Note: the PDK is modified. The flow below ran on ASAP7 with modified .lib files, in which the cells' delays, pin capacitances and power were randomly rescaled. The results are therefore not those of the original ASAP7. The other PDK files (.lef, .gds, wire RC) are unchanged.

<file path="src/rtl/ps2_defs.sv">
// Shared PS/2 definitions: transmitter state encoding, frame length, command and ACK bytes.
// Imported by the host transmitter and the mouse receiver.
package ps2_defs;

  typedef enum logic [2:0] {
    ST_IDLE,
    ST_INHIBIT,
    ST_RELEASE,
    ST_SHIFT,
    ST_WAIT_IDLE,
    ST_ABORT
  } ps2_tx_state_e;

  localparam logic [3:0] PS2_FRAME_EDGES = 4'd11;

  localparam logic [7:0] PS2_CMD_RESET    = 8'hFF;
  localparam logic [7:0] PS2_CMD_ENABLE   = 8'hF4;
  localparam logic [7:0] PS2_CMD_SET_RATE = 8'hF3;
  localparam logic [7:0] PS2_ACK          = 8'hFA;

endpackage

</file>
<file path="src/rtl/ps2_line_sync.sv">
// Two-flop synchronizer for one PS/2 line plus a falling-edge detector on the synchronized value.
// Lines idle high, so every stage resets to 1 and no false edge appears after reset.
module ps2_line_sync (
  input  logic clk,
  input  logic rst,
  input  logic line_in,
  output logic line_sync,
  output logic line_fall
);

  logic meta_q, meta_d;
  logic sync_q, sync_d;
  logic prev_q, prev_d;

  always_comb begin
    meta_d = line_in;
    sync_d = meta_q;
    prev_d = sync_q;
  end

  always_ff @(posedge clk or negedge rst) begin
    if (!rst) begin
      meta_q <= 1'b1;
      sync_q <= 1'b1;
      prev_q <= 1'b1;
    end else begin
      meta_q <= meta_d;
      sync_q <= sync_d;
      prev_q <= prev_d;
    end
  end

  assign line_sync = sync_q;
  assign line_fall = prev_q & ~sync_q;

endmodule

</file>
<file path="src/rtl/ps2_host_transmitter.sv">
// PS/2 host-to-device command transmitter: inhibit, request-to-send, 8 data bits LSB first,
// odd parity, stop, and device ACK sampling, with start and packet timeouts.
module ps2_host_transmitter
  import ps2_defs::*;
#(
  parameter int INHIBIT_CYCLES        = 12_000,
  parameter int START_TIMEOUT_CYCLES  = 1_500_000,
  parameter int PACKET_TIMEOUT_CYCLES = 200_000
) (
  input  logic       clk,
  input  logic       rst,
  input  logic       tx_valid,
  output logic       tx_ready,
  input  logic [7:0] tx_data,
  input  logic       ps2_clk_in,
  input  logic       ps2_data_in,
  output logic       ps2_clk_oe,
  output logic       ps2_data_oe,
  output logic       busy,
  output logic       done,
  output logic       ack_ok,
  output logic       error
);

  localparam int MAX_A     = (INHIBIT_CYCLES > START_TIMEOUT_CYCLES) ? INHIBIT_CYCLES
                                                                     : START_TIMEOUT_CYCLES;
  localparam int TIMER_MAX = (MAX_A > PACKET_TIMEOUT_CYCLES) ? MAX_A : PACKET_TIMEOUT_CYCLES;
  localparam int TW        = $clog2(TIMER_MAX);

  localparam logic [TW-1:0] START_BIT_AT = TW'(INHIBIT_CYCLES - 2);
  localparam logic [TW-1:0] INHIBIT_LAST = TW'(INHIBIT_CYCLES - 1);
  localparam logic [TW-1:0] START_LAST   = TW'(START_TIMEOUT_CYCLES - 1);
  localparam logic [TW-1:0] PACKET_LAST  = TW'(PACKET_TIMEOUT_CYCLES - 1);

  logic clk_sync, clk_fall;
  logic data_sync, data_fall_unused;

  ps2_line_sync u_clk_sync (
    .clk       (clk),
    .rst       (rst),
    .line_in   (ps2_clk_in),
    .line_sync (clk_sync),
    .line_fall (clk_fall)
  );

  ps2_line_sync u_data_sync (
    .clk       (clk),
    .rst       (rst),
    .line_in   (ps2_data_in),
    .line_sync (data_sync),
    .line_fall (data_fall_unused)
  );

  ps2_tx_state_e state_q, state_d;
  logic [TW-1:0] timer_q, timer_d;
  logic [3:0]    edge_cnt_q, edge_cnt_d;
  logic [8:0]    shift_q, shift_d;
  logic          clk_oe_q, clk_oe_d;
  logic          data_oe_q, data_oe_d;
  logic          done_q, done_d;
  logic          error_q, error_d;
  logic          ack_ok_q, ack_ok_d;
  logic          ack_sample_q, ack_sample_d;

  // The done cycle is already IDLE, so ready is masked for it to keep the next transfer one cycle later.
  assign tx_ready = (state_q == ST_IDLE) && !done_q;

  always_comb begin
    state_d      = state_q;
    timer_d      = timer_q;
    edge_cnt_d   = edge_cnt_q;
    shift_d      = shift_q;
    clk_oe_d     = clk_oe_q;
    data_oe_d    = data_oe_q;
    done_d       = 1'b0;
    error_d      = 1'b0;
    ack_ok_d     = ack_ok_q;
    ack_sample_d = ack_sample_q;

    case (state_q)
      ST_IDLE: begin
        if (tx_valid && tx_ready) begin
          shift_d  = {~^tx_data, tx_data};
          timer_d  = '0;
          clk_oe_d = 1'b1;
          state_d  = ST_INHIBIT;
        end
      end

      ST_INHIBIT: begin
        timer_d = timer_q + 1'b1;
        if (timer_q == START_BIT_AT) data_oe_d = 1'b1;
        if (timer_q == INHIBIT_LAST) begin
          clk_oe_d = 1'b0;
          timer_d  = '0;
          state_d  = ST_RELEASE;
        end
      end

      ST_RELEASE: begin
        timer_d = timer_q + 1'b1;
        if (clk_fall) begin
          data_oe_d  = ~shift_q[0];
          shift_d    = {1'b1, shift_q[8:1]};
          edge_cnt_d = 4'd1;
          timer_d    = '0;
          state_d    = ST_SHIFT;
        end else if (timer_q == START_LAST) begin
          clk_oe_d  = 1'b0;
          data_oe_d = 1'b0;
          error_d   = 1'b1;
          state_d   = ST_ABORT;
        end
      end

      // Shift register refills with ones, so edge 10 releases data as the stop bit.
      ST_SHIFT: begin
        timer_d = timer_q + 1'b1;
        if (timer_q == PACKET_LAST) begin
          clk_oe_d  = 1'b0;
          data_oe_d = 1'b0;
          error_d   = 1'b1;
          state_d   = ST_ABORT;
        end else if (clk_fall) begin
          edge_cnt_d = edge_cnt_q + 4'd1;
          if (edge_cnt_q + 4'd1 == PS2_FRAME_EDGES) begin
            ack_sample_d = ~data_sync;
            state_d      = ST_WAIT_IDLE;
          end else begin
            data_oe_d = ~shift_q[0];
            shift_d   = {1'b1, shift_q[8:1]};
          end
        end
      end

      ST_WAIT_IDLE: begin
        timer_d = timer_q + 1'b1;
        if (clk_sync && data_sync) begin
          done_d   = 1'b1;
          ack_ok_d = ack_sample_q;
          state_d  = ST_IDLE;
        end else if (timer_q == PACKET_LAST) begin
          clk_oe_d  = 1'b0;
          data_oe_d = 1'b0;
          error_d   = 1'b1;
          state_d   = ST_ABORT;
        end
      end

      ST_ABORT: begin
        clk_oe_d  = 1'b0;
        data_oe_d = 1'b0;
        state_d   = ST_IDLE;
      end

      default: begin
        clk_oe_d  = 1'b0;
        data_oe_d = 1'b0;
        state_d   = ST_IDLE;
      end
    endcase
  end

  always_ff @(posedge clk or negedge rst) begin
    if (!rst) begin
      state_q      <= ST_IDLE;
      timer_q      <= '0;
      edge_cnt_q   <= '0;
      shift_q      <= '0;
      clk_oe_q     <= 1'b0;
      data_oe_q    <= 1'b0;
      done_q       <= 1'b0;
      error_q      <= 1'b0;
      ack_ok_q     <= 1'b0;
      ack_sample_q <= 1'b0;
    end else begin
      state_q      <= state_d;
      timer_q      <= timer_d;
      edge_cnt_q   <= edge_cnt_d;
      shift_q      <= shift_d;
      clk_oe_q     <= clk_oe_d;
      data_oe_q    <= data_oe_d;
      done_q       <= done_d;
      error_q      <= error_d;
      ack_ok_q     <= ack_ok_d;
      ack_sample_q <= ack_sample_d;
    end
  end

  assign ps2_clk_oe  = clk_oe_q;
  assign ps2_data_oe = data_oe_q;
  assign busy        = (state_q != ST_IDLE);
  assign done        = done_q;
  assign error       = error_q;
  assign ack_ok      = ack_ok_q;

endmodule

</file>
<file path="config.mk">
export PLATFORM = asap7
export DESIGN_NAME = ps2_host_transmitter
export DESIGN_NICKNAME = d
export VERILOG_FILES = /design/src/rtl/ps2_defs.sv /design/src/rtl/ps2_line_sync.sv /design/src/rtl/ps2_host_transmitter.sv
export SDC_FILE = /design/constraint.sdc
export NUM_CORES = 1
export LEC_CHECK = 0
export ABC_CLOCK_PERIOD_IN_PS = 305
export CELL_PAD_IN_SITES_DETAIL_PLACEMENT = 1
export CELL_PAD_IN_SITES_GLOBAL_PLACEMENT = 2
export CORE_MARGIN = 1
export CORE_UTILIZATION = 35
export CORNER = TC
export CTS_BUF_LIST = BUFx4_ASAP7_75t_R BUFx8_ASAP7_75t_R
export DETAILED_ROUTE_END_ITERATION = 8
export DONT_BUFFER_PORTS = 1
export PLACE_DENSITY = 0.79
export SLEW_MARGIN = 0
export SYNTH_ARGS = -nofsm -noshare
export SYNTH_HDL_FRONTEND = slang
export SYNTH_SLANG_ARGS = --single-unit
export TC_NLDM_LIB_FILES = /design/modified/asap7sc7p5t_AO_RVT_TT_nldm_211120.lib /design/modified/asap7sc7p5t_INVBUF_RVT_TT_nldm_220122.lib /design/modified/asap7sc7p5t_OA_RVT_TT_nldm_211120.lib /design/modified/asap7sc7p5t_SIMPLE_RVT_TT_nldm_211120.lib /design/modified/asap7sc7p5t_SEQ_RVT_TT_nldm_220123.lib
</file>
<file path="constraint.sdc">
# times in ps, capacitances in fF
create_clock -name clk -period 305 [get_ports clk]
set_input_delay 91.5 -clock clk [delete_from_list [all_inputs] [get_ports clk]]
set_output_delay 91.5 -clock clk [all_outputs]
set_load 5 [all_outputs]
</file>
<file path="asap7_excerpts/config.mk">
# Some lines of asap7/config.mk
# The design's config.mk overrides what is set with ?=.
export DONT_USE_CELLS          = *x1p*_ASAP7* *xp*_ASAP7*
export DONT_USE_CELLS          += SDF* ICG*
export PLACE_DENSITY ?= 0.60
export MIN_ROUTING_LAYER       ?= M2
export MIN_CLK_ROUTING_LAYER   ?= M4
export MAX_ROUTING_LAYER       ?= M7
</file>
<file path="asap7_excerpts/tech.lef">
# Some lines of asap7/lef/asap7_tech_1x_201209.lef
LAYER M1
  TYPE ROUTING ;
  DIRECTION VERTICAL ;
  PITCH 0.036 ;
  WIDTH 0.018 ;
END M1
LAYER M2
  TYPE ROUTING ;
  DIRECTION HORIZONTAL ;
  WIDTH 0.018 ;
  PITCH 0.045 0.036 ;
END M2
LAYER M3
  TYPE ROUTING ;
  DIRECTION VERTICAL ;
  PITCH 0.036 ;
  WIDTH 0.018 ;
END M3
LAYER M4
  TYPE ROUTING ;
  DIRECTION HORIZONTAL ;
  PITCH 0.048 ;
  WIDTH 0.024 ;
END M4
LAYER M5
  TYPE ROUTING ;
  DIRECTION VERTICAL ;
  PITCH 0.048 ;
  WIDTH 0.024 ;
END M5
LAYER M6
  TYPE ROUTING ;
  DIRECTION HORIZONTAL ;
  PITCH 0.064 ;
  WIDTH 0.032 ;
END M6
LAYER M7
  TYPE ROUTING ;
  DIRECTION VERTICAL ;
  PITCH 0.064 ;
  WIDTH 0.032 ;
  TYPE ROUTING ;
  DIRECTION VERTICAL ;
END M7
# Some lines of asap7/lef/asap7sc7p5t_28_R_1x_220121a.lef
SITE asap7sc7p5t
  CLASS CORE ;
  SIZE 0.054 BY 0.270 ;
END asap7sc7p5t
</file>
<file path="asap7_excerpts/setRC.tcl">
# Some lines of asap7/setRC.tcl
# kohm/um and fF/um, for estimates until the routed wires are extracted.
set_layer_rc -layer M2 -resistance 4.62311E-02 -capacitance 1.84542E-01
set_layer_rc -layer M3 -resistance 3.63251E-02 -capacitance 1.53955E-01
set_layer_rc -layer M4 -resistance 2.03083E-02 -capacitance 1.89434E-01
set_layer_rc -layer M5 -resistance 1.93005E-02 -capacitance 1.71593E-01
set_layer_rc -layer M6 -resistance 1.18619E-02 -capacitance 1.76146E-01
set_layer_rc -layer M7 -resistance 1.25311E-02 -capacitance 1.47030E-01
set_wire_rc -signal -resistance 3.23151E-02 -capacitance 1.73323E-01
set_wire_rc -clock -resistance 5.13971E-02 -capacitance 1.44549E-01
</file>
<file path="asap7_excerpts/modified/cells.lib">
/* modified .lib (not the original values) */
/* An excerpt, not the whole library; the values are the modified ones that the flow read. It holds,
   for a selection of cell families, the type with the most instances after synthesis (run 1). It
   also covers part of the worst setup path after synthesis (run 1). Delay tables are given for some
   arcs of that path, cut to the rows and columns near its slews and loads. Further tables are
   examples, with their first few index points only. All files have the units and conditions of the
   first. Everything else is left out. */
/* /design/modified/asap7sc7p5t_AO_RVT_TT_nldm_211120.lib (modified) */
library (asap7sc7p5t_AO_RVT_TT_nldm_211120) {
  delay_model : table_lookup;
  capacitive_load_unit (1,ff);
  leakage_power_unit : "1pW";
  time_unit : "1ps";
  voltage_unit : "1V";
  input_threshold_pct_fall : 50;
  input_threshold_pct_rise : 50;
  nom_voltage : 0.7;
  output_threshold_pct_fall : 50;
  output_threshold_pct_rise : 50;
  slew_lower_threshold_pct_fall : 10;
  slew_lower_threshold_pct_rise : 10;
  slew_upper_threshold_pct_fall : 90;
  slew_upper_threshold_pct_rise : 90;
  lu_table_template (delay_template_7x7_x1) {
    variable_1 : input_net_transition;
    variable_2 : total_output_net_capacitance;
  }
  cell (AO21x1_ASAP7_75t_R) {
    area : 0.08748;
    leakage_power () {
      value : 87.3598;
    }
    pin (Y) {
      direction : output;
      function : "(A1 * A2) + (B)";
      timing () {
        related_pin : "A1";
        timing_sense : positive_unate;
        timing_type : combinational;
        cell_rise (delay_template_7x7_x1) {
          index_1 ("5, 10");
          index_2 ("0.72, 1.44, 2.88");
          values ( \
            "17.3334, 20.7354, 26.9174", \
            "18.4851, 21.8855, 28.0618" \
          );
        }
      }
    }
    pin (A1) {
      direction : input;
      capacitance : 0.517103;
    }
    pin (A2) {
      direction : input;
      capacitance : 0.530119;
    }
    pin (B) {
      direction : input;
      capacitance : 0.530785;
    }
  }
}
/* /design/modified/asap7sc7p5t_INVBUF_RVT_TT_nldm_220122.lib (modified) */
library (asap7sc7p5t_INVBUF_RVT_TT_nldm_211120) {
  lu_table_template (delay_template_7x7_x1) {
    variable_1 : input_net_transition;
    variable_2 : total_output_net_capacitance;
  }
  cell (BUFx2_ASAP7_75t_R) {
    area : 0.0729;
    leakage_power () {
      value : 60.0274;
    }
    pin (Y) {
      direction : output;
      function : "A";
    }
    pin (A) {
      direction : input;
      capacitance : 0.68922;
    }
  }
  cell (BUFx6f_ASAP7_75t_R) {
    area : 0.1458;
    pin (Y) {
      direction : output;
      function : "A";
      timing () {
        related_pin : "A";
        timing_sense : positive_unate;
        timing_type : combinational;
        cell_rise (delay_template_7x7_x1) {
          index_1 ("5, 10, 20, 40");
          index_2 ("5.76, 11.52");
          values ( \
            "18.9925, 23.7128", \
            "20.9084, 25.6355", \
            "24.5667, 29.2741", \
            "30.1817, 34.9408" \
          );
        }
      }
    }
    pin (A) {
      direction : input;
      capacitance : 1.5517;
    }
  }
  cell (INVx1_ASAP7_75t_R) {
    area : 0.04374;
    leakage_power () {
      value : 48.6009;
    }
    pin (Y) {
      direction : output;
      function : "!A";
      timing () {
        related_pin : "A";
        timing_sense : negative_unate;
        timing_type : combinational;
        cell_rise (delay_template_7x7_x1) {
          index_1 ("5, 10");
          index_2 ("0.72, 1.44");
          values ( \
            "7.04529, 10.0381", \
            "8.87335, 11.8482" \
          );
        }
      }
    }
    pin (A) {
      direction : input;
      capacitance : 0.681921;
    }
  }
}
/* /design/modified/asap7sc7p5t_OA_RVT_TT_nldm_211120.lib (modified) */
library (asap7sc7p5t_OA_RVT_TT_nldm_211120) {
  lu_table_template (delay_template_7x7_x1) {
    variable_1 : input_net_transition;
    variable_2 : total_output_net_capacitance;
  }
  cell (OA21x2_ASAP7_75t_R) {
    area : 0.10206;
    leakage_power () {
      value : 80.0199;
    }
    pin (Y) {
      direction : output;
      function : "(A1 * B) + (A2 * B)";
      timing () {
        related_pin : "A2";
        timing_sense : positive_unate;
        timing_type : combinational;
        cell_fall (delay_template_7x7_x1) {
          index_1 ("40, 80, 160");
          index_2 ("1.44, 2.88, 5.76");
          values ( \
            "41.4812, 45.6959, 52.6713", \
            "51.9442, 56.4183, 63.639", \
            "66.5976, 71.4046, 79.0149" \
          );
        }
      }
    }
    pin (A1) {
      direction : input;
      capacitance : 0.610152;
    }
    pin (A2) {
      direction : input;
      capacitance : 0.64338;
    }
    pin (B) {
      direction : input;
      capacitance : 0.629919;
    }
  }
}
/* /design/modified/asap7sc7p5t_SIMPLE_RVT_TT_nldm_211120.lib (modified) */
library (asap7sc7p5t_SIMPLE_RVT_TT_nldm_211120) {
  lu_table_template (delay_template_7x7_x1) {
    variable_1 : input_net_transition;
    variable_2 : total_output_net_capacitance;
  }
  power_lut_template (power_template_7x7_x1) {
    variable_1 : input_transition_time;
    variable_2 : total_output_net_capacitance;
  }
  cell (AND2x2_ASAP7_75t_R) {
    area : 0.08748;
    leakage_power () {
      value : 71.8973;
    }
    pin (Y) {
      direction : output;
      function : "(A * B)";
    }
    pin (A) {
      direction : input;
      capacitance : 0.570325;
    }
    pin (B) {
      direction : input;
      capacitance : 0.62106;
    }
  }
  cell (AND4x2_ASAP7_75t_R) {
    area : 0.11664;
    pin (Y) {
      direction : output;
      function : "(A * B * C * D)";
      timing () {
        related_pin : "B";
        timing_sense : positive_unate;
        timing_type : combinational;
        cell_rise (delay_template_7x7_x1) {
          index_1 ("20, 40");
          index_2 ("1.44, 2.88, 5.76");
          values ( \
            "46.1992, 52.0295, 61.4685", \
            "52.0759, 57.8912, 67.2495" \
          );
        }
      }
    }
    pin (A) {
      direction : input;
      capacitance : 0.70104;
    }
    pin (B) {
      direction : input;
      capacitance : 0.650363;
    }
    pin (C) {
      direction : input;
      capacitance : 0.647446;
    }
    pin (D) {
      direction : input;
      capacitance : 0.667663;
    }
  }
  cell (NAND2x1_ASAP7_75t_R) {
    area : 0.08748;
    leakage_power () {
      value : 46.5301;
    }
    pin (Y) {
      direction : output;
      function : "(!A) + (!B)";
      timing () {
        related_pin : "A";
        timing_sense : negative_unate;
        timing_type : combinational;
        cell_rise (delay_template_7x7_x1) {
          index_1 ("5, 10, 20");
          index_2 ("0.72, 1.44");
          values ( \
            "7.1602, 9.2055", \
            "8.34382, 10.4563", \
            "10.868, 12.9406" \
          );
        }
      }
    }
    pin (A) {
      direction : input;
      capacitance : 0.831754;
    }
    pin (B) {
      direction : input;
      capacitance : 0.831878;
    }
  }
  cell (NOR2x1_ASAP7_75t_R) {
    area : 0.08748;
    leakage_power () {
      value : 37.7489;
    }
    pin (Y) {
      direction : output;
      function : "(!A * !B)";
      internal_power () {
        related_pin : "B";
        rise_power (power_template_7x7_x1) {
          index_1 ("5, 10");
          index_2 ("0.72, 1.44, 2.88");
          values ( \
            "0.228081, 0.232551, 0.235763", \
            "0.22085, 0.227728, 0.229636" \
          );
        }
      }
    }
    pin (A) {
      direction : input;
      capacitance : 1.01137;
    }
    pin (B) {
      direction : input;
      capacitance : 1.02735;
    }
  }
  cell (NOR2x2_ASAP7_75t_R) {
    area : 0.1458;
    pin (Y) {
      direction : output;
      function : "(!A * !B)";
      timing () {
        related_pin : "B";
        timing_sense : negative_unate;
        timing_type : combinational;
        cell_fall (delay_template_7x7_x1) {
          index_1 ("10, 20");
          index_2 ("2.88, 5.76, 11.52, 23.04");
          values ( \
            "12.3274, 17.4904, 27.5402, 47.4632", \
            "15.8417, 21.2176, 31.2044, 51.0977" \
          );
        }
      }
    }
    pin (A) {
      direction : input;
      capacitance : 1.9501;
    }
    pin (B) {
      direction : input;
      capacitance : 2.07134;
    }
  }
  cell (OR3x1_ASAP7_75t_R) {
    area : 0.08748;
    leakage_power () {
      value : 61.2476;
    }
    pin (Y) {
      direction : output;
      function : "(A) + (B) + (C)";
      timing () {
        related_pin : "A";
        timing_sense : positive_unate;
        timing_type : combinational;
        cell_rise (delay_template_7x7_x1) {
          index_1 ("5, 10, 20");
          index_2 ("0.72, 1.44, 2.88");
          values ( \
            "9.31329, 11.4555, 15.5265", \
            "10.4863, 12.6244, 16.7019", \
            "12.4988, 14.6421, 18.724" \
          );
        }
      }
    }
    pin (A) {
      direction : input;
      capacitance : 0.627;
    }
    pin (B) {
      direction : input;
      capacitance : 0.586246;
    }
    pin (C) {
      direction : input;
      capacitance : 0.586549;
    }
  }
  cell (TIEHIx1_ASAP7_75t_R) {
    area : 0.04374;
    leakage_power () {
      value : 0.622551;
    }
    pin (H) {
      direction : output;
      function : "1";
    }
  }
  cell (XNOR2x2_ASAP7_75t_R) {
    area : 0.16038;
    leakage_power () {
      value : 151.384;
    }
    pin (Y) {
      direction : output;
      function : "(A * B) + (!A * !B)";
      timing () {
        related_pin : "A";
        timing_sense : positive_unate;
        timing_type : combinational;
        when : "B";
        cell_rise (delay_template_7x7_x1) {
          index_1 ("5, 10, 20");
          index_2 ("1.44, 2.88, 5.76");
          values ( \
            "16.3112, 19.0639, 23.7913", \
            "17.1712, 19.9236, 24.6519", \
            "18.8458, 21.589, 26.2997" \
          );
        }
      }
      internal_power () {
        related_pin : "B";
        when : "!A";
        rise_power (power_template_7x7_x1) {
          index_1 ("5, 10");
          index_2 ("1.44, 2.88, 5.76");
          values ( \
            "0.318299, 0.323394, 0.3284", \
            "0.315726, 0.320609, 0.325432" \
          );
        }
      }
    }
    pin (A) {
      direction : input;
      capacitance : 0.933749;
    }
    pin (B) {
      direction : input;
      capacitance : 0.902734;
    }
  }
}
/* /design/modified/asap7sc7p5t_SEQ_RVT_TT_nldm_220123.lib (modified) */
library (asap7sc7p5t_SEQ_RVT_TT_nldm_220123) {
  lu_table_template (delay_template_7x7) {
    variable_1 : input_net_transition;
    variable_2 : total_output_net_capacitance;
  }
  power_lut_template (passive_power_template_7x1) {
    variable_1 : input_transition_time;
  }
  cell (DFFASRHQNx1_ASAP7_75t_R) {
    area : 0.37908;
    leakage_power () {
      value : 138.506;
    }
    pin (QN) {
      direction : output;
      function : "IQN";
      timing () {
        related_pin : "CLK";
        timing_sense : non_unate;
        timing_type : rising_edge;
        cell_fall (delay_template_7x7) {
          index_1 ("5, 10, 20");
          index_2 ("5.76, 11.52");
          values ( \
            "61.2904, 77.7176", \
            "62.6046, 79.0354", \
            "65.1607, 81.5928" \
          );
        }
      }
    }
    pin (CLK) {
      direction : input;
      capacitance : 0.587882;
      internal_power () {
        when : "(!D * !RESETN * !SETN * !QN)";
        rise_power (passive_power_template_7x1) {
          index_1 ("5, 10");
          values ( \
            "0.18691, 0.184876" \
          );
        }
      }
    }
    pin (D) {
      direction : input;
      capacitance : 0.713332;
    }
    pin (RESETN) {
      direction : input;
      capacitance : 0.939533;
    }
    pin (SETN) {
      direction : input;
      capacitance : 1.3709;
    }
    ff (IQN,IQNN) {
      clear : "!SETN";
      clocked_on : "CLK";
      next_state : "!D";
      preset : "!RESETN";
    }
  }
}
</file>
Results with the modified .lib:
The excerpt's cells in the synthesized netlist (run 1)
{ "synth_cells_by_type": {"columns": ["lib_cell", "count", "area_um2"], "rows": [
  ["DFFASRHQNx1", 48, 18.196],
  ["INVx1", 29, 1.268],
  ["NOR2x1", 22, 1.925],
  ["AND2x2", 21, 1.837],
  ["OR3x1", 18, 1.575],
  ["AO21x1", 17, 1.487],
  ["XNOR2x2", 16, 2.566],
  ["OA21x2", 15, 1.531],
  ["NAND2x1", 13, 1.137],
  ["BUFx2", 6, 0.437],
  ["BUFx6f", 2, 0.292],
  ["NOR2x2", 2, 0.292],
  ["AND4x2", 1, 0.117],
  ["TIEHIx1", 1, 0.044],
  ["types not in the excerpt (21)", 102, 11.926],
  ["all cells", 313, 44.629]
]} }

Cell delays on the worst setup path before layout (run 1)
No wires, ideal clock.
{ "synth_launch": {"kind": "reg-to-reg", "launch_clk_at_ps": 0.0} }
{ "synth_arcs": {"columns": ["lib_cell", "arc", "edges", "in_slew_ps", "load_cap_fF", "cell_delay_ps", "out_arrival_ps"], "rows": [
  ["DFFASRHQNx1", "CLK to QN", "rise to fall", 0.0, 6.04, 60.8, 60.8],
  ["NOR2x2", "B to Y", "fall to rise", 44.2, 1.19, 16.4, 77.1],
  ["AND5x1", "E to Y", "rise to rise", 19.8, 0.65, 52.0, 129.1],
  ["AND4x2", "B to Y", "rise to rise", 20.4, 4.37, 57.0, 186.1],
  ["OA21x2", "A2 to Y", "rise to rise", 36.7, 1.55, 36.1, 222.3],
  ["BUFx6f", "A to Y", "rise to rise", 16.0, 7.14, 24.2, 246.5],
  ["NOR2x2", "B to Y", "rise to fall", 16.5, 8.93, 25.4, 271.9],
  ["OA21x2", "A2 to Y", "fall to fall", 40.1, 0.71, 39.4, 311.3]
]} }
{ "synth_capture": {"arrival_time_ps": 311.3, "required_time_ps": 298.5, "slack_ps": -12.8} }

Results with the modified .lib:
==> flow_summary_export.csv, run 1 <==
group,metric,value,unit
setup_path,crit_path_max_fanout,5,
flow_run,drv_cap,0,
cts,cts.path.max_buffers,2,
cts,numCtsBuffers,5,
placement,io_buffers,0,
setup_path,cp.arrival,217,ps
routing,wire_per_inst,1.97,µm
placement,dpl.hpwl,663,µm
layout,final_util,41.9,%
routing,wirelength,930,µm
layout,final_cell_area,52.1,µm²
cts,clock_latency,71,ps
power_and_ir_drop,p_leak,20.2,nW
setup_path,crit_buf_inv,2,
cts,tritoncts,"built",
synthesis,ys_warn_count,1,
timing,drv_slew,0,
run_status,status,"complete, but fails checks",
routing,dr.pass1.iters,4,
setup_path,cp-start-kind,"register",
setup_path,cp-end-kind,"output port",
timing,max_slew_margin,75.6,%
setup_path,required,214,ps
synthesis,ys.flop_type,"DFFASRHQNx1",
floorplanning,core_area,124,µm²
floorplanning,start_util,35.9,%
run_status,violations,"negative setup slack",
cts,clkSlewWorstSetupHoldPaths,34,ps
timing,setup_violations,1,
layout,drive_above_1_share,31.2,%
floorplanning,io_pins,20,
timing,rsz0062_at_grt,"true",
global_routing,grt_pass1_vias,2935,
setup_path,cp_slowest_cell,"DFFASRHQNx1",
synthesis,syn_area_per_cell,0.143,µm²
setup_path,path_class,"reg -> out",
setup_path,max_stage_delay,58,ps
floorplanning,die_y,13.3,µm
synthesis,ys_async_sr_fraction,100,%
synthesis,synth_xor_area_share,8.27,%
routing,avgViaCountPerCell,6.59,
layout,layout.area.seq,18.2,µm²
routing,dr_wl_m3,438,µm
global_routing,overflow,0,
routing,wl_m4,59,µm
layout,fillers,766,
global_routing,track_usage,6.36,%
hold_path,min_path_type,"in -> async",
timing,hold_viol,0,
routing,postRouteAntennaNets,0,
global_routing,grt_max_degree,48,
setup_path,cpLargestDelayFamily,"flip-flops",
routing,drc,0,
setup_path,cp_cell_sequence,"BUFx6f -> NAND3x2 -> BUFx6f -> NOR2x2",
routing,num_vias,3117,
synthesis,yosysUniqueCellTypes,35,
cts,cts_root_buffer,"BUFx4",
synthesis,synth_comb_area_leader,"simple AND/OR/NAND/NOR gates",
setup_path,cpMostUsedCell,"BUFx6f",
floorplanning,dieArea,177,µm²
timing,tightest_slew,78.1,ps
layout,insertedDiodeCount,0,
cts,cts.sink_count,48,
layout,multi_input_area,24.2,µm²
layout,layout_common_cells,"DFFASRHQNx1 (48), TIEHIx1 (48), INVx1 (29)",
routing,wl_m2,409,µm
timing,setup_slack,-3.46,ps
timing,layout_min_cycle_time,308,ps
routing,drt_iter0_drc,87,
power_and_ir_drop,p_per_area,14400,mW/mm²
floorplanning,row_count,41,
cts,htreeDepth,2,
global_routing,grt_pass1_wl,1450,µm
placement,placed_area,49.9,µm²
synthesis,synth-compound-area-share,15.8,%
synthesis,synth_seq_cells,48,
synthesis,synthAdderAreaFrac,0,%
timing,fin_worst_skew,6.67,ps
layout,syn2layout_area_growth,16.8,%
power_and_ir_drop,peakVddDrop,9.46,mV
power_and_ir_drop,fin_total_pwr,749,µW
timing,fmax,3.24,GHz
synthesis,synth_area,44.6,µm²
timing,fin_crit_sh,101,%
synthesis,synth_seq_area_share,40.8,%
synthesis,synth_simple_gate_area_share,29.7,%
placement,gp_congestion,0.543,
layout,nets,404,
synthesis,syn_inst,313,
floorplanning,die_w,13.3,µm
[cells in the mapped netlist (3+ instances only)]
cell | count | area [µm²]
NAND3x1 | 3 | 0.481
DFFASRHQNx1 | 48 | 18.2
AND3x1 | 8 | 0.700
AND2x2 | 21 | 1.84
OAI21x1 | 11 | 1.28
OR2x2 | 7 | 0.612
OA211x2 | 4 | 0.467
NOR3x1 | 3 | 0.481
NAND2x1 | 13 | 1.14
BUFx2 | 6 | 0.437
OR4x1 | 17 | 1.74
OA21x2 | 15 | 1.53
NOR2x1 | 22 | 1.92
XOR2x2 | 7 | 1.12
AND4x1 | 4 | 0.408
AOI21x1 | 12 | 1.40
AND5x1 | 4 | 0.467
OR5x1 | 9 | 1.05
INVx1 | 29 | 1.27
AO21x1 | 17 | 1.49
XNOR2x2 | 16 | 2.57
OR3x1 | 18 | 1.57
[area by class of cell]
cell class | instances | share of cell area, %
Inverter | 31 | 2.66
Sequential cell | 48 | 34.9
Timing Repair Buffer | 35 | 6.15
Tie cell | 48 | 4.03
Clock buffer | 5 | 0.979
Multi-Input combinational cell | 222 | 46.4
Tap cell | 82 | 4.59
Clock inverter | 2 | 0.336
[stage by stage]
| step | cells | hold slack (ps) | worst slack [ps] | TNS [ps] |
|---|---|---|---|---|
| floorplan | 360 | 37.6 | -6.04 | -19.7 |
| global placement | 451 | 37.9 | 10.9 | 0 |
| detailed placement | 451 | 38.6 | 8.66 | 0 |
| CTS | 460 | 0.201 | -5.86 | -5.86 |
| global route | 473 | 13.0 | -12.3 | -27.2 |
| finish | 473 | 16.9 | -3.46 | -3.46 |
[flip-flops by register name, summed over array words and instances, names as in the netlist, 3 cells and up]
register,cells
state_q,3
edge_cnt_q,4
timer_q,21
shift_q,9
[cells by family (layout without fill, tap and decap cells)]
| family | count (synthesis) | in the layout |
|---|---|---|
| buffers and inverters | 42 | 73 |
| other | 1 | 48 |
| AND/OR/NAND/NOR | 134 | 134 |
| AO/OA/AOI/OAI | 65 | 65 |
| XOR/XNOR | 23 | 23 |
| flip-flops | 48 | 48 |
[repair_timing]
action,4_1_cts,5_1_grt
cloned,0,0
hold buffers,1,8
endpoints found under the setup margin,2,13
setup buffers,1,5
pin swaps,0,1
hold endpoints to repair,2,15
gates resized for setup,5,2
[final timing paths]
check / depth (start not counted) / start / slack [ps] / endpoint
max in group asynchronous: 1 / rst / 244 / u_clk_sync.line_sync
min in group clk: 1 / ps2_clk_in / 24 / u_clk_sync.meta_q
worst min-delay path: 1 / rst / 17 / u_data_sync.meta_q
worst max-delay path: 4 / state_q[1] / -3 / tx_ready
worst min register to register: 1 / u_clk_sync.meta_q / 37 / u_clk_sync.line_sync
worst max register to register: 6 / state_q[0] / 3 / edge_cnt_q[3]
[worst register-to-register path, stage delays in order, from the launching register on]
cell,delay (ps)
DFFASRHQNx1,64
INVx1,22
AND3x1,57
AND5x1,77
OR5x1,29
XOR2x2,18
AND2x2,23
[per-layer routing]
metal / share of wire, % / global-route usage (%) / vias up
M1: - / - / 1196
M2: 44 / 15.6 / 1780
M3: 47 / 12.2 / 122
M4: 6.3 / 1.68 / 19
M5: 2.5 / 1.79 / 0
M6: 0 / 0 / 0
M7: 0 / 0 / -
[power by group]
group	switching (mW)	internal, mW	leakage (nW)
Combinational	0.268	0.179	16.0
Sequential	0.0505	0.153	3.75
Clock	0.0728	0.0257	0.457
Note: power is estimated with default switching activity, not from simulation.
==> run 2: changes to the inputs <==
--- a/config.mk
+++ b/config.mk
@@ -8,6 +8,7 @@
 export ABC_CLOCK_PERIOD_IN_PS = 305
 export CELL_PAD_IN_SITES_DETAIL_PLACEMENT = 1
 export CELL_PAD_IN_SITES_GLOBAL_PLACEMENT = 2
+export CORE_ASPECT_RATIO = 0.7
 export CORE_MARGIN = 1
 export CORE_UTILIZATION = 35
 export CORNER = TC
Results with the modified .lib:
==> run 2 against run 1 <==
Net effect: the flow now finishes without violations; count of clock-buffer cells in the layout rose by 1; core utilization fell by 0.17 points; critical path depth rose by 2; final cell count fell by 4.0%; final area fell by 1.1%; fmax rose by 2.4%; clock skew rose by 0.77 ps; routed wire length rose by 1.6%; register-to-register slack barely moved; combinational power rose by 1%.
==> flow_summary_export.csv, run 2 (same netlist as run 1, synthesis figures left out) <==
group,metric,value,unit
global_routing,grt_pass1_wl,1500,µm
layout,layout_common_cells,"DFFASRHQNx1 (48), TIEHIx1 (48), INVx1 (28)",
cts,cts.sink_count,48,
layout,layout.area.seq,18.2,µm²
routing,wirelength,945,µm
cts,htreeDepth,2,
placement,io_buffers,0,
floorplanning,io_pins,20,
routing,wl_m4,78,µm
routing,dr_wl_m3,399,µm
placement,dp.cells,438,
routing,drt_iter0_drc,88,
cts,tritoncts,"built",
power_and_ir_drop,p_per_area,14900,mW/mm²
placement,gp_congestion,0.569,
setup_path,path_class,"reg -> reg",
floorplanning,dieArea,177,µm²
floorplanning,start_util,36.2,%
flow_run,drv_cap,0,
timing,layout_min_cycle_time,301,ps
layout,drive_above_1_share,30.8,%
setup_path,required,370,ps
global_routing,overflow,0,
placement,dpl.hpwl,702,µm
timing,fin_crit_sh,98.8,%
timing,hold_viol,0,
setup_path,crit_path_max_fanout,6,
routing,num_vias,3199,
global_routing,track_usage,6.45,%
layout,top_register,"timer_q",
cts,clock_latency,72,ps
hold_path,min-delay-start,"ps2_clk_in",
floorplanning,core_area,123,µm²
hold_path,min_path_type,"in -> reg",
global_routing,grt_max_degree,30,
timing,tightest_slew,181,ps
cts,cts.path.max_buffers,2,
routing,drc,0,
routing,avgViaCountPerCell,7.05,
routing,postRouteAntennaNets,0,
timing,setup_violations,0,
setup_path,startpoint,"timer_q[16]",
run_status,status,"finished clean",
floorplanning,die_y,11.4,µm
timing,fin_worst_skew,7.44,ps
setup_path,cp-start-kind,"register",
floorplanning,die_w,15.5,µm
setup_path,r2r-start,"timer_q[16]",
cts,cts_root_buffer,"BUFx4",
cts,clkSlewWorstSetupHoldPaths,39,ps
timing,fmax,3.32,GHz
layout,insertedDiodeCount,0,
power_and_ir_drop,p_leak,20.0,nW
layout,multi_input_area,24.3,µm²
layout,syn2layout_area_growth,15.5,%
cts,numCtsBuffers,5,
layout,largest_reg_flops,21,
layout,instances_no_fill,454,
layout,nets,398,
timing,max_slew_margin,43.6,%
floorplanning,row_count,34,
power_and_ir_drop,peakVddDrop,3.88,mV
layout,top_regs,"timer_q x21, shift_q x9, edge_cnt_q x4",
routing,dr.pass1.iters,3,
global_routing,grt_pass1_vias,2875,
timing,rsz0062_at_grt,"true",
routing,wire_per_inst,2.08,µm
layout,fillers,774,
setup_path,cp-end-kind,"register",
layout,final_util,41.8,%
setup_path,cp.arrival,366,ps
timing,drv_slew,0,
routing,wl_m2,449,µm
==> run 2: changes by cell type in the layout (fill, tap and decap cells not counted), sizes merged <==
cell	before	now
BUF	40	35
==> run 2: what timing repair did <==
action / 4_1_cts / 5_1_grt
resized for setup: 5 / 3
hold buffers: 3 / 2
setup buffers: 2 / 2
endpoints found under the hold margin: 29 / 2
pin swaps: 0 / 3
endpoints found under the setup margin: 2 / 15
==> run 2: metal layers <==
metal  vias up  track usage (%)  share of wire (%)
M1        1186                -                  -
M2        1847             18.0                 48
M3         148             10.8                 42
M4          18             1.85                8.3
M5           0             1.20                1.9
M6           0                0                  0
M7           -                0                  0
==> run 2: through the flow <==
stage          total power, mW  setup TNS (ps)  hold WS, ps  worst slack, ps  area, µm²
5_1_grt                  0.804           -2.27         18.2            -2.27       51.6
4_1_cts                  0.769               0         1.80             2.16       51.1
6_report                 0.770               0         22.0             3.71       51.6
3_3_place_gp             0.632               0         37.7             11.4       49.5
2_1_floorplan            0.573           -19.7         37.6            -6.04       46.7
3_5_place_dp             0.638               0         38.6             10.0       49.5
==> run 2: worst max-delay path, stage by stage (launching register included) <==
cell and delay, ps:
DFFASRHQNx1 68, NOR2x2 20, AND5x2 54, AND4x1 44, OA211x2 41, AND5x1 55
AOI21x1 12
==> run 2: power by group <==
group          switching (mW)  internal (mW)
Combinational           0.273          0.179
Sequential             0.0521          0.153
Clock                  0.0779         0.0346
==> run 2: area by class of cell <==
cell class / instances / area share [%]
sequential: 48 / 35.3
multi-input combinational: 222 / 47.2
tap: 68 / 3.85
clock buffer: 6 / 1.33
clock inverter: 2 / 0.396
tie: 48 / 4.07
timing repair buffer: 29 / 5.12
inverter: 31 / 2.71
==> run 2: final timing paths <==
| kind | slack, ps | endpoint | cells past startpoint |
|---|---|---|---|
| max | 4 | ps2_clk_oe | 6 |
| min | 22 | u_clk_sync.meta_q | 1 |
| max reg2reg | 4 | ps2_clk_oe | 6 |
| min reg2reg | 36 | u_data_sync.line_sync | 1 |
| max in group asynchronous | 177 | u_clk_sync.prev_q | 1 |
| min in group asynchronous | 31 | shift_q[3] | 1 |
==> run 3: changes to the inputs <==
--- a/config.mk
+++ b/config.mk
@@ -9,7 +9,7 @@
 export CELL_PAD_IN_SITES_DETAIL_PLACEMENT = 1
 export CELL_PAD_IN_SITES_GLOBAL_PLACEMENT = 2
 export CORE_ASPECT_RATIO = 0.7
-export CORE_MARGIN = 1
+export CORE_MARGIN = 0.5
 export CORE_UTILIZATION = 35
 export CORNER = TC
 export CTS_BUF_LIST = BUFx4_ASAP7_75t_R BUFx8_ASAP7_75t_R
Results with the modified .lib:
==> run 3 against run 2 <==
Net effect: the run now ends with negative setup slack unresolved; power increased by 1.6%; routed wire length decreased by 0.63%; final area increased by 1.2%; fmax decreased by 1.6%; via count decreased by 0.63%; worst setup slack got worse by 5.0 ps; combinational power increased by 4%; core utilization increased by 0.50 points; final cell count increased by 0.44%; first-iteration DRC count decreased by 38%.
==> flow_summary_export.csv, run 3 (same netlist as run 1, synthesis figures left out) <==
group,metric,value,unit
cts,cts_root_buffer,"BUFx4",
routing,drt_iter0_drc,55,
timing,max_slew_margin,73.1,%
setup_path,crit_cells,4,
cts,cts.path.max_buffers,2,
timing,setup_violations,1,
floorplanning,start_util,36.2,%
setup_path,path_class,"reg -> out",
setup_path,crit_buf_inv,2,
setup_path,rr_worst_depth,6,
setup_path,crit_path_end,"tx_ready",
floorplanning,dieArea,151,µm²
run_status,violations,"negative setup slack",
power_and_ir_drop,p_per_area,15000,mW/mm²
cts,cts.sink_count,48,
routing,num_vias,3179,
setup_path,reg2reg_setup_slack,4,ps
layout,drive_above_1_share,32.0,%
routing,avgViaCountPerCell,6.97,
routing,postRouteAntennaNets,0,
floorplanning,die_y,10.4,µm
layout,multi_input_area,24.6,µm²
floorplanning,io_pins,20,
timing,fin_crit_sh,100,%
timing,hold_ws,21.3,ps
timing,tns,-1.32,ps
timing,rsz0062_at_grt,"true",
power_and_ir_drop,peakVddDrop,4.88,mV
layout,largest_reg_flops,21,
power_and_ir_drop,p_leak,20.4,nW
cts,clock_latency,71,ps
timing,drv_slew,0,
setup_path,cp-end-kind,"output port",
setup_path,r2r-start,"timer_q[10]",
layout,insertedDiodeCount,0,
routing,wirelength,939,µm
timing,fmax,3.26,GHz
timing,layout_min_cycle_time,306,ps
timing,fin_worst_skew,6.54,ps
setup_path,cp.arrival,215,ps
global_routing,grt_max_degree,45,
layout,top_regs,"timer_q x21, shift_q x9, edge_cnt_q x4",
cts,clkSlewWorstSetupHoldPaths,39,ps
layout,layout_common_cells,"DFFASRHQNx1 (48), TIEHIx1 (48), INVx1 (29)",
run_status,status,"complete, but fails checks",
timing,setup_slack,-1.32,ps
cts,tritoncts,"built",
layout,fillers,769,
floorplanning,row_count,34,
cts,htreeDepth,2,
layout,syn2layout_area_growth,16.9,%
global_routing,overflow,0,
floorplanning,core_area,123,µm²
floorplanning,die_w,14.5,µm
setup_path,worstReg2RegEnd,"ps2_clk_oe",
setup_path,required,214,ps
placement,io_buffers,0,
setup_path,startpoint,"state_q[0]",
layout,layout.area.seq,18.2,µm²
setup_path,crit_path_max_fanout,5,
layout,nets,400,
layout,top_register,"timer_q",
setup_path,cp_slowest_cell,"DFFASRHQNx1",
global_routing,grt_pass1_wl,1500,µm
routing,wire_per_inst,2.06,µm
placement,dpl.hpwl,696,µm
timing,hold_viol,0,
timing,tightest_slew,86.1,ps
global_routing,track_usage,7.80,%
setup_path,cpMostUsedCell,"BUFx6f",
hold_path,min_path_type,"in -> reg",
setup_path,max_stage_delay,56,ps
setup_path,cp_cell_sequence,"BUFx6f -> NAND3x2 -> BUFx6f -> NOR2x2",
routing,dr.pass1.iters,3,
placement,gp_congestion,0.558,
routing,drc,0,
setup_path,cpLargestDelayFamily,"flip-flops",
cts,numCtsBuffers,5,
setup_path,cp-start-kind,"register",
flow_run,drv_cap,0,
global_routing,grt_pass1_vias,3011,
run 3: through the flow:
stage	utilization (%)	std cells	setup slack, ps	cell area (µm²)	total power, mW
after global routing	42.3	456	-9.49	52.2	0.815
after detailed placement	40.1	437	5.08	49.5	0.642
after floorplan	-	360	-6.04	46.7	0.573
after global placement	40.1	437	7.25	49.5	0.634
final	42.3	456	-1.32	52.2	0.782
after CTS	41.6	452	-1.55	51.4	0.783
run 3: worst min path at each step:
| stage | start | endpoint | slack [ps] | depth (start not counted) |
|---|---|---|---|---|
| floorplan | u_clk_sync.meta_q | u_clk_sync.line_sync | 38 | 1 |
| global placement | u_data_sync.meta_q | u_data_sync.line_sync | 38 | 1 |
| detailed placement | u_data_sync.meta_q | u_data_sync.line_sync | 39 | 1 |
| CTS | ps2_data_in | u_data_sync.meta_q | 2 | 0 |
| global route | ps2_data_in | u_data_sync.meta_q | 18 | 1 |
| finish | ps2_clk_in | u_clk_sync.meta_q | 21 | 1 |
run 3: final cells by class:
| class | instances | area share [%] |
|---|---|---|
| Multi-Input combinational cell | 222 | 47.1 |
| Sequential cell | 48 | 34.9 |
| Timing Repair Buffer | 31 | 5.84 |
| Tie cell | 48 | 4.02 |
| Tap cell | 68 | 3.80 |
| Inverter | 31 | 2.66 |
| Clock buffer | 6 | 1.31 |
| Clock inverter | 2 | 0.391 |
run 3: worst reg2reg max path: stages, from the launching register on:
cell and delay [ps]:
DFFASRHQNx1 61, INVx2 19, AND5x2 56, AND4x1 50
OA211x2 44, AND5x1 56, AOI21x1 12
run 3: power by group:
part	switching [mW]	total [mW]	internal, mW
combinational	0.283	0.470	0.186
clock	0.0769	0.112	0.0347
sequential	0.0477	0.201	0.153
total	0.408	0.782	0.374
run 3: layer usage:
| metal | vias up | routed length [µm] | GRT usage, % |
|---|---|---|---|
| M7 | - | 0 | 0 |
| M6 | 0 | 0 | 0 |
| M4 | 16 | 69 | 2.03 |
| M3 | 132 | 417 | 13.5 |
| M5 | 0 | 10 | 1.19 |
| M1 | 1189 | - | - |
| M2 | 1842 | 440 | 21.7 |
run 3: what timing repair did:
action,CTS,global route
hold buffers,2,2
pin swaps,1,5
endpoints found under the hold margin,44,2
setup endpoints to repair,1,24
setup buffers,5,2
